===== config.mk =====
export PLATFORM = ihp-sg13g2
export DESIGN_NAME = seq_decoder
export DESIGN_NICKNAME = d
export VERILOG_FILES = /design/src/rtl/seq_decoder_pkg.sv /design/src/rtl/seq_decoder_onehot_core.sv /design/src/rtl/seq_decoder.sv
export SDC_FILE = /design/constraint.sdc
export NUM_CORES = 1
export LEC_CHECK = 0
export BUFFER_PORTS_ARGS = -buffer_cell sg13g2_buf_2
export CAP_MARGIN = 10
export CORE_AREA = 20 20 83 86
export DETAILED_ROUTE_END_ITERATION = 8
export DIE_AREA = 0 0 103 106
export HOLD_SLACK_MARGIN = 0.1
export PLACE_DENSITY_LB_ADDON = 0.3
export SLEW_MARGIN = 20
export SYNTH_ARGS = -nofsm -noshare
export SYNTH_HDL_FRONTEND = slang
export SYNTH_HIERARCHICAL = 1
export SYNTH_SLANG_ARGS = --single-unit
export TNS_END_PERCENT = 20

===== constraint.sdc =====
create_clock -name clk -period 0.95 [get_ports clk]
set_input_delay 0.095 -clock clk [delete_from_list [all_inputs] [get_ports clk]]
set_output_delay 0.095 -clock clk [all_outputs]
set_load 0.01 [all_outputs]

===== src/rtl/seq_decoder_pkg.sv =====
// Shared types, sizing defaults and the one-hot helper for the seq_decoder family.
package seq_decoder_pkg;

   typedef enum logic [1:0] {
      IDLE   = 2'd0,
      HOLD   = 2'd1,
      STROBE = 2'd2,
      SCAN   = 2'd3
   } state_t;

   localparam int N_MAX     = 8;
   localparam int N_DEF     = 4;
   localparam int DIV_W_DEF = 8;

   function automatic logic [(1<<N_MAX)-1:0] onehot(input logic [N_MAX-1:0] addr);
      logic [(1<<N_MAX)-1:0] r;
      r       = '0;
      r[addr] = 1'b1;
      return r;
   endfunction

endpackage


===== src/rtl/seq_decoder_onehot_core.sv =====
// Combinational N -> 2^N one-hot decoder shared by the accept and scan paths.
module onehot_core
   import seq_decoder_pkg::*;
#(
   parameter int N = N_DEF
) (
   input  logic [N-1:0]        addr,
   output logic [(1<<N)-1:0]   onehot_out
);

   logic [(1<<N_MAX)-1:0] dec_full;

   assign dec_full   = onehot(N_MAX'(addr));
   assign onehot_out = dec_full[(1<<N)-1:0];

   // Lines above 2^N can never be selected for N < N_MAX.
   generate
      if (N < N_MAX) begin : g_hi
         logic [(1<<N_MAX)-(1<<N)-1:0] unused_hi;
         assign unused_hi = dec_full[(1<<N_MAX)-1:(1<<N)];
      end
   endgenerate

endmodule


===== src/rtl/seq_decoder.sv =====
// Registered N-to-2^N one-hot decoder with valid/ready input, strobe/latch modes
// and an optional self-timed scan walk enabled by SEQ_DECODER_SCAN_EN.
module seq_decoder
   import seq_decoder_pkg::*;
#(
   parameter int N     = N_DEF,
   parameter int DIV_W = DIV_W_DEF
) (
   input  logic                clk,
   input  logic                rst_n,
   input  logic                en,
   input  logic                in_valid,
   output logic                in_ready,
   input  logic [N-1:0]        in_addr,
   input  logic                pulse_mode,
   input  logic                scan_start,
   input  logic [DIV_W-1:0]    scan_div,
   output logic [(1<<N)-1:0]   d,
   output logic                d_valid,
   output logic                busy
);

   state_t               state_q, state_d;
   logic [(1<<N)-1:0]    d_q, d_d;
   logic [N-1:0]         sel_addr;
   logic [(1<<N)-1:0]    sel_onehot;
   logic                 accept;

   onehot_core #(.N(N)) u_onehot (
      .addr       (sel_addr),
      .onehot_out (sel_onehot)
   );

`ifdef SEQ_DECODER_SCAN_EN
   logic [DIV_W-1:0]     div_q, div_d;
   logic [DIV_W-1:0]     cnt_q, cnt_d;
   logic [N-1:0]         idx_q, idx_d;

   assign in_ready = rst_n && en && (state_q != SCAN) && !scan_start;
   assign busy     = (state_q == SCAN);
`else
   logic unused_scan;

   assign unused_scan = ^{scan_start, scan_div};
   assign in_ready    = rst_n && en;
   assign busy        = 1'b0;
`endif

   assign accept  = in_valid && in_ready;
   assign d       = d_q;
   assign d_valid = |d_q;

   always_comb begin
      state_d  = state_q;
      d_d      = d_q;
      sel_addr = in_addr;
`ifdef SEQ_DECODER_SCAN_EN
      div_d    = div_q;
      cnt_d    = cnt_q;
      idx_d    = idx_q;
`endif
      if (!en) begin
         state_d = IDLE;
         d_d     = '0;
      end
`ifdef SEQ_DECODER_SCAN_EN
      else if (state_q != SCAN && scan_start) begin
         // Scan wins over a simultaneous address; first line is driven at the start edge.
         state_d  = SCAN;
         div_d    = scan_div;
         cnt_d    = scan_div;
         idx_d    = '0;
         sel_addr = '0;
         d_d      = sel_onehot;
      end
      else if (state_q == SCAN) begin
         if (cnt_q == '0) begin
            if (&idx_q) begin
               state_d = IDLE;
               d_d     = '0;
            end else begin
               idx_d    = idx_q + 1'b1;
               cnt_d    = div_q;
               sel_addr = idx_q + 1'b1;
               d_d      = sel_onehot;
            end
         end else begin
            cnt_d = cnt_q - 1'b1;
         end
      end
`endif
      else if (accept) begin
         state_d = pulse_mode ? STROBE : HOLD;
         d_d     = sel_onehot;
      end
      else if (state_q == STROBE) begin
         state_d = IDLE;
         d_d     = '0;
      end
   end

   always_ff @(posedge clk or negedge rst_n) begin
      if (!rst_n) begin
         state_q <= IDLE;
         d_q     <= '0;
      end else begin
         state_q <= state_d;
         d_q     <= d_d;
      end
   end

`ifdef SEQ_DECODER_SCAN_EN
   // Dwell and line-index datapath; only read while in SCAN, so left unreset.
   always_ff @(posedge clk) begin
      div_q <= div_d;
      cnt_q <= cnt_d;
      idx_q <= idx_d;
   end
`endif

endmodule

==> results of run 1 <==
-- report_power, final --
| part | switching [W] | internal [W] |
|---|---|---|
| logic | 0.0000649 | 0.0000492 |
| clock network | 0.000162 | 0.000111 |
| registers | 0.00000484 | 0.00103 |
| total | 0.000232 | 0.00119 |
-- metal layers --
metal   vias up  GRT usage [%]  part of all wire [%]
Metal5        -              0                     0
Metal4        0              0                  0.19
Metal3        2           6.78                    44
Metal2      329           12.0                    56
Metal1      445              -                     -
-- synth_stat cells --
library cell / instances / area share (%)
dfrbpq_1: 18 / 50
nand2_1: 18 / 7.5
inv_1: 17 / 5.3
o21ai_1: 17 / 8.8
nor2_1: 9 / 3.7
nor4_1: 5 / 3.1
nand2b_2: 4 / 3.3
nor3_2: 4 / 3.7
nand3_1: 3 / 1.6
buf_8: 2 / 2.7
nand2_2: 2 / 1.2
nand2b_1: 2 / 1.0
nor3_1: 2 / 1.0
a21oi_1: 1 / 0.52
and2_1: 1 / 0.52
and3_1: 1 / 0.73
buf_1: 1 / 0.41
buf_16: 1 / 2.6
buf_4: 1 / 0.83
nand4_1: 1 / 0.62
tielo: 1 / 0.41
-- worst max-delay path: stages --
cell           delay (ns)
dlygate4sd3_1        0.34
buf_2                0.08
nand3_1              0.07
a21oi_1              0.07
dlygate4sd3_1        0.37
-- registers in the layout, summed over array words and instances, names as in the netlist --
| register | count |
|---|---|
| d | 16 |
| state_q | 2 |
-- worst min path at each step --
| stage | startpoint | end | slack (ns) | depth (start not counted) |
|---|---|---|---|---|
| after detailed placement | en | state_q[1] | 0.27 | 3 |
| final | in_addr[0] | d[4] | 0.15 | 4 |
| after floorplan | en | state_q[1] | 0.17 | 2 |
| after global routing | in_addr[0] | d[4] | 0.15 | 4 |
| after global placement | en | state_q[1] | 0.27 | 3 |
| after CTS | in_addr[0] | d[8] | 0.15 | 4 |
-- per-stage QoR --
stage,TNS [ns],std cells,util [%]
after CTS,0,150,54.8
final,-0.00465,151,55.9
after floorplan,0,111,-
after global routing,-0.0683,151,55.9
after global placement,0,139,51.0
after detailed placement,0,139,51.0
-- area by class of cell --
class	count	area, um2	area share [%]
Sequential cell	18	893	42.3
Multi-Input combinational cell	70	699	33.1
Timing Repair Buffer	38	363	17.2
Inverter	17	92.5	4.39
Clock buffer	5	45.4	2.15
Clock inverter	2	10.9	0.516
Tie cell	1	7.26	0.344
-- cells by family after synthesis --
| logic type | count (synthesis) | synth area share, % |
|---|---|---|
| AND/OR/NAND/NOR | 52 | 28.1 |
| flip-flops | 18 | 50.4 |
| buffers and inverters | 22 | 11.8 |
| other | 1 | 0.415 |
| AO/OA/AOI/OAI | 18 | 9.33 |
-- what timing repair did --
item,in CTS,in global routing
gates resized for setup,2,10
hold buffers,4,0
setup endpoints to repair,1,14
setup buffers,0,1
pin swaps,0,2
hold endpoints to repair,4,0
==> metrics.txt, run 1 <==
Post-Synthesis Cells=111; count of boundary I/O pins=37; Post-Route WL=3170 um; slew at the pin closest to its max-slew limit=0.220 ns; routed wl Metal3=1400 um; WL Metal2=1760 um; vias per inst=5.14; Fill cells=227; initial core utilization=46.4%; Worst-Skew Late Latency=0.19 ns; cell area after layout=2110 um2; DP Worst Slack=0.109 ns; Max VDD drop=4.31 mV; unrepaired setup endpoints after global routing=true; Final setup viols=1; synthesized net count=129; Detailed Place HPWL=2460 um; largest net degree at the start of global routing=9; routed len/inst=21.0 um; Setup Skew=0.00449 ns; Yosys Warn Count=4; Slew Viols, Final=0; total track usage=4.49%; htree depth=2; failing checks=setup timing; initial antenna violation count=0; pwr dens=675 nW/um2; maximum clock frequency=1.05 GHz; CTS tree=done; critical path capture point type=flip-flop; worst hold path type=in -> reg; CP Capture Point=state_q[1]; commonest non-fill, non-tap cell in the layout=buf_2; total grt overflow=0; CTS Buffer Depth=2; crit path time final=0.955 ns; Reg2Reg Launch Point=state_q[0]; crit path from=pulse_mode; diode count=0; dpl cell area=1920 um2; drc violations=0; max-fanout violation count=0; Worst EP required=1.03 ns; CTS buffer count=5; WL Metal4=6 um; Mapped Avg Cell Area=15.8 um2; most frequent cells in the layout=33 x buf_2, 19 x inv_1, 18 x nand2_1, 17 x o21ai_1, 12 x dfrbpq_1; die height=106 um; core area=3770 um2; Distinct cells, synth=21; Hold WS=0.154 ns; Die Area=10900 um2; global-route wire length before repair=5160 um; share of post-route cells with drive strength above 1=35.1%; endpoints failing hold=0; worst-path fanout max=2; Routed Antenna Nets=0; DIE WIDTH=103 um; initial DRC count=20; FF-to-FF path depth=4; reg2reg setup slack=0.09 ns; Via Count=776; CTS sink count=18; CTS root buffer=buf_2; setup slack after layout=-0.00465 ns; Leak=112 nW; crit share post-route=100%; PortBufs=26; Critical Path AT=1.03 ns; # Max-Cap Violations=0; number of global-route vias before repair=828; power after layout=0.00142 W; Cell Rows=16; area growth from synthesis to layout=20.5%; slew margin rel.=91.2%; status=finished, violations left; routability cong.=0.530; Seq cells post-synth=18; Final Net Count=169; clock slew at reported path FFs=0.06 ns; Post-Syn Area=1750 um2; n_taps=0; sequential share of the synthesized area=50.4%; Pre-antenna DRT Iters=2; R2R Path End=d[5]; CP Launch Type=primary input; kind of critical path=in -> reg
Power figures use the tool's default switching activity.
==> inputs of run 2 (changes only) <==
Clock period 0.95 ns to 1.1 ns, I/O delays scaled along.
==> metrics.txt, run 2 (synthesis results as in run 1) <==
die height=106 um (unchanged); CTS Buffer Depth=2 (unchanged); crit path time final=0.969 ns; initial antenna violation count=0 (unchanged); CP Cell Sequence=nor4_1, nand4_1, buf_2 (was dlygate4sd3_1, buf_2, nand3_1, a21oi_1, dlygate4sd3_1); core area=3770 um2 (unchanged); Worst EP required=0.99 ns (was 1.03 ns); worst hold path type=in -> reg (unchanged); commonest non-fill, non-tap cell in the layout=buf_2 (unchanged); kind of critical path=reg -> out (was in -> reg); Via Count=786 (was 776); initial core utilization=46.4% (unchanged); Post-Route WL=3160 um (was 3170 um); slew at the pin closest to its max-slew limit=0.224 ns (was 0.220 ns); share of post-route cells with drive strength above 1=27.5% (was 35.1%); CTS sink count=18 (unchanged); largest net degree at the start of global routing=9 (unchanged); Final Net Count=167 (was 169); max-fanout violation count=0 (unchanged); status=complete, no violations (was finished, violations left); number of global-route vias before repair=832 (was 828); Critical Path AT=0.86 ns (was 1.03 ns); setup bufs post-CTS=0 (unchanged); global-route wire length before repair=5000 um (was 5160 um); unrepaired setup endpoints after global routing=false (was true); crit share post-route=88.1%; critical path capture point type=output port (was flip-flop); CTS buffer count=5 (unchanged); Routed Antenna Nets=0 (unchanged); CTS resizes=0 (was 2); count of boundary I/O pins=37 (unchanged); CTS root buffer=buf_2 (unchanged); n_taps=0 (unchanged); Die Area=10900 um2 (unchanged); total track usage=4.34% (was 4.49%); Final setup viols=0 (was 1); Max VDD drop=1.93 mV (was 4.31 mV); Cell Rows=16 (unchanged); slew margin rel.=91.1% (was 91.2%); diode count=0 (unchanged); DIE WIDTH=103 um (unchanged); initial DRC count=32 (was 20); drc violations=0 (unchanged); Slew Viols, Final=0 (unchanged); CP Launch Type=flip-flop (was primary input); hold buffer count at cts=2 (was 4); htree depth=2 (unchanged); Slowest cell on crit path=dfrbpq_1 (was dlygate4sd3_1); PortBufs=26 (unchanged); vias per inst=5.28 (was 5.14); total grt overflow=0 (unchanged); worst-path fanout max=3 (was 2); Final TNS setup=0 ns (was -0.00465 ns); Worst-Skew Late Latency=0.19 ns (about the same); pwr dens=606 nW/um2 (was 675 nW/um2); maximum clock frequency=1.03 GHz; slowest stage delay, CP=0.21 ns (was 0.37 ns); endpoints failing hold=0 (unchanged); routability cong.=0.526 (was 0.530); routed len/inst=21.2 um (was 21.0 um); CTS tree=done (unchanged); clock slew at reported path FFs=0.06 ns (about the same); number of flip-flops in the largest register=16 (unchanged); Util after Layout=53.8% (was 55.9%); most frequent cells in the layout=31 x buf_2, 19 x inv_1, 18 x nand2_1, 18 x dfrbpq_1, 17 x o21ai_1 (was 33 x buf_2, 19 x inv_1, 18 x nand2_1, 17 x o21ai_1, 12 x dfrbpq_1); Detailed Place HPWL=2490 um (was 2460 um); # Max-Cap Violations=0 (unchanged); Pre-antenna DRT Iters=4 (was 2); Setup Skew=0.00354 ns (was 0.00449 ns); Leak=116 nW (was 112 nW); area growth from synthesis to layout=15.9% (was 20.5%)
## run 2: layout make-up
type / count / area, um2
multi-input cells: 70 / 655
fillers: 234 / 1750
clock buffers: 5 / 45.4
clock inverters: 2 / 10.9
inverters: 17 / 92.5
repair buffers: 36 / 336
tie cells: 1 / 7.26
flip-flops and latches: 18 / 882
## run 2: per-layer routing
layer | routed length [um] | up-vias | track usage (%)
Metal5 | 0 | - | 0
Metal4 | 42 | 0 | 0
Metal2 | 1610 | 337 | 10.6
Metal1 | - | 443 | -
Metal3 | 1500 | 6 | 7.27
## run 2: worst max-delay path, delay by kind of cell, from the launching register on
kind          cells  cell delay (ns)
buf+inv           1             0.12
flops             1             0.21
simple gates      2             0.34
## run 2: path summary, 6_finish.rpt
path                            slack, ns  startpoint         end  cells after the start
worst max-delay path                 0.13        d[3]     d_valid                      3
worst min-delay path                 0.12  pulse_mode  state_q[0]                      3
worst max register to register       0.25  state_q[0]  state_q[1]                      3
worst min register to register       0.32        d[4]        d[4]                      2
max in group asynchronous            0.58       rst_n  state_q[0]                      2
min in group asynchronous            0.20       rst_n       d[12]                      2
## run 2: through the flow
step	power, W	cell area [um2]	setup WS, ns	hold WS (ns)	cells
floorplan	0.000967	1750	0.416	0.189	111
global placement	0.000996	1920	0.299	0.280	139
detailed placement	0.000998	1920	0.293	0.283	139
CTS	0.00124	2010	0.102	0.105	148
global route	0.00128	2030	0.00936	0.106	149
finish	0.00123	2030	0.131	0.116	149
## run 2: power breakdown
| group | total (W) | switching [W] | internal, W |
|---|---|---|---|
| Combinational | 0.0000942 | 0.0000555 | 0.0000387 |
| Sequential | 0.000893 | 0.00000360 | 0.000890 |
| Clock | 0.000242 | 0.000146 | 0.0000957 |
==> inputs of run 3 (changes only) <==
Settings changed: CELL_PAD_IN_SITES_DETAIL_PLACEMENT from default to 1, CELL_PAD_IN_SITES_GLOBAL_PLACEMENT from default to 1, CORE_AREA 20 20 83 86 to default, CORE_MARGIN from default to 20, CORE_UTILIZATION from default to 41, DIE_AREA 0 0 103 106 to default.
==> metrics.txt, run 3 (synthesis results as in run 1) <==
slew at the pin closest to its max-slew limit=0.217 ns (was 0.224 ns); Hold WS=0.126 ns (was 0.116 ns); endpoints failing hold=0 (unchanged); kind of critical path=reg -> out (unchanged); die height=105 um (was 106 um); CTS root buffer=buf_2 (unchanged); PortBufs=26 (unchanged); routed wl Metal3=1480 um (was 1500 um); Final setup viols=0 (unchanged); crit share post-route=89.0% (was 88.1%); CTS buffer count=5 (unchanged); Pre-antenna DRT Iters=3 (was 4); max-fanout violation count=0 (unchanged); CP Launch Type=flip-flop (unchanged); largest net degree at the start of global routing=9 (unchanged); highest routed layer=Metal4 (unchanged); routability cong.=0.494 (was 0.526); Hold Path Stages=3 (unchanged); count of boundary I/O pins=37 (unchanged); drc violations=0 (unchanged); critical path capture point type=output port (unchanged); most frequent cells in the layout=31 x buf_2, 19 x inv_1, 18 x nand2_1, 18 x dfrbpq_1, 17 x o21ai_1 (unchanged); worst-path fanout max=3 (unchanged); unrepaired setup endpoints after global routing=false (unchanged); CTS Buffer Depth=2 (unchanged); Critical Path AT=0.87 ns (was 0.86 ns); FF-to-FF path depth=5 (was 3); Detailed Place HPWL=2890 um (was 2490 um); DIE WIDTH=105 um (was 103 um); Fill cells=294 (was 234); cell area after layout=2060 um2 (was 2030 um2); Slowest cell on crit path=nor4_1 (was dfrbpq_1); vias per inst=5.49 (was 5.28); share of post-route cells with drive strength above 1=28.5% (was 27.5%); initial DRC count=44 (was 32); global-route wire length before repair=5640 um (was 5000 um); WL Metal4=26 um (was 42 um); Leak=108 nW (was 116 nW); Max VDD drop=2.31 mV (was 1.93 mV); n_taps=0 (unchanged); initial antenna violation count=0 (unchanged); total grt overflow=0 (unchanged); Via Count=829 (was 786); initial core utilization=44.7% (was 46.4%); Final TNS setup=0 ns (unchanged); WL Metal2=2060 um (was 1610 um); clock slew at reported path FFs=0.06 ns (about the same); # Max-Cap Violations=0 (unchanged); commonest non-fill, non-tap cell in the layout=buf_2 (unchanged); worst hold path type=in -> reg (unchanged); Post-Route WL=3560 um (was 3160 um); Setup Skew=0.00462 ns (was 0.00354 ns); CP Cell Sequence=nor4_1, nand4_1, buf_2 (unchanged); crit path time final=0.979 ns (was 0.969 ns); Die Area=11100 um2 (was 10900 um2); Slew Viols, Final=0 (unchanged); htree depth=2 (unchanged); status=complete, no violations (unchanged); diode count=0 (unchanged); pwr dens=603 nW/um2 (was 606 nW/um2); slew margin rel.=91.4% (was 91.1%); maximum clock frequency=1.02 GHz (was 1.03 GHz); Routed Antenna Nets=0 (unchanged); slowest stage delay, CP=0.21 ns (about the same); number of global-route vias before repair=918 (was 832); core area=3920 um2 (was 3770 um2); Worst EP required=0.99 ns (about the same); Cell Rows=16 (unchanged); total track usage=4.77% (was 4.34%); dpl cell area=1950 um2 (was 1920 um2); routed len/inst=23.6 um (was 21.2 um); CTS sink count=18 (unchanged); area growth from synthesis to layout=17.4% (was 15.9%); Final Net Count=169 (was 167); Worst-Skew Late Latency=0.19 ns (about the same); number of flip-flops in the largest register=16 (unchanged); CTS tree=done (unchanged)
[run 3: final timing paths]
check	start	endpoint	slack, ns
max in group asynchronous	rst_n	d[3]	0.48
setup reg to reg	state_q[0]	d[12]	0.21
setup / recovery	d[12]	d_valid	0.12
hold reg to reg	d[6]	d[6]	0.32
hold / removal	pulse_mode	state_q[0]	0.13
min in group asynchronous	rst_n	state_q[0]	0.34
[run 3: area by class of cell]
class	count	area, um2	share of cell area [%]
multi-input combinational	70	677	32.9
inverter	17	92.5	4.50
tie	1	7.26	0.353
clock inverter	2	10.9	0.530
clock buffer	5	45.4	2.21
timing repair buffer	38	341	16.6
sequential	18	882	42.9
[run 3: critical path: cells and delay by family (launching register included)]
kind | cells | cell delay, ns
flip-flops | 1 | 0.20
AND/OR/NAND/NOR | 2 | 0.36
buffers and inverters | 1 | 0.12
[run 3: per-layer routing]
metal	vias to the layer above	track usage [%]
Metal1	447	-
Metal2	375	12.8
Metal3	7	7.07
Metal4	0	0
Metal5	-	0
[run 3: where the power goes]
part / switching [W] / total [W] / internal, W
Clock: 0.000151 / 0.000246 / 0.0000959
Combinational: 0.0000597 / 0.0000992 / 0.0000395
Sequential: 0.00000393 / 0.000893 / 0.000889
Total: 0.000214 / 0.00124 / 0.00102
[run 3: through the flow]
step | std cells | power [W] | util, % | worst slack, ns
3_3_place_gp | 142 | 0.00100 | 49.6 | 0.239
5_1_grt | 151 | 0.00128 | 52.5 | 0.0445
6_report | 151 | 0.00124 | 52.5 | 0.121
2_1_floorplan | 111 | 0.000967 | - | 0.416
3_5_place_dp | 142 | 0.00100 | 49.6 | 0.220
4_1_cts | 151 | 0.00124 | 51.9 | 0.0401
[run 3: repair_timing]
| action | CTS | global route |
|---|---|---|
| resized for setup | 0 | 2 |
| hold buffers | 2 | 0 |
| endpoints found under the setup margin | 0 | 1 |
| setup buffers | 0 | 0 |
| endpoints found under the hold margin | 1 | 0 |
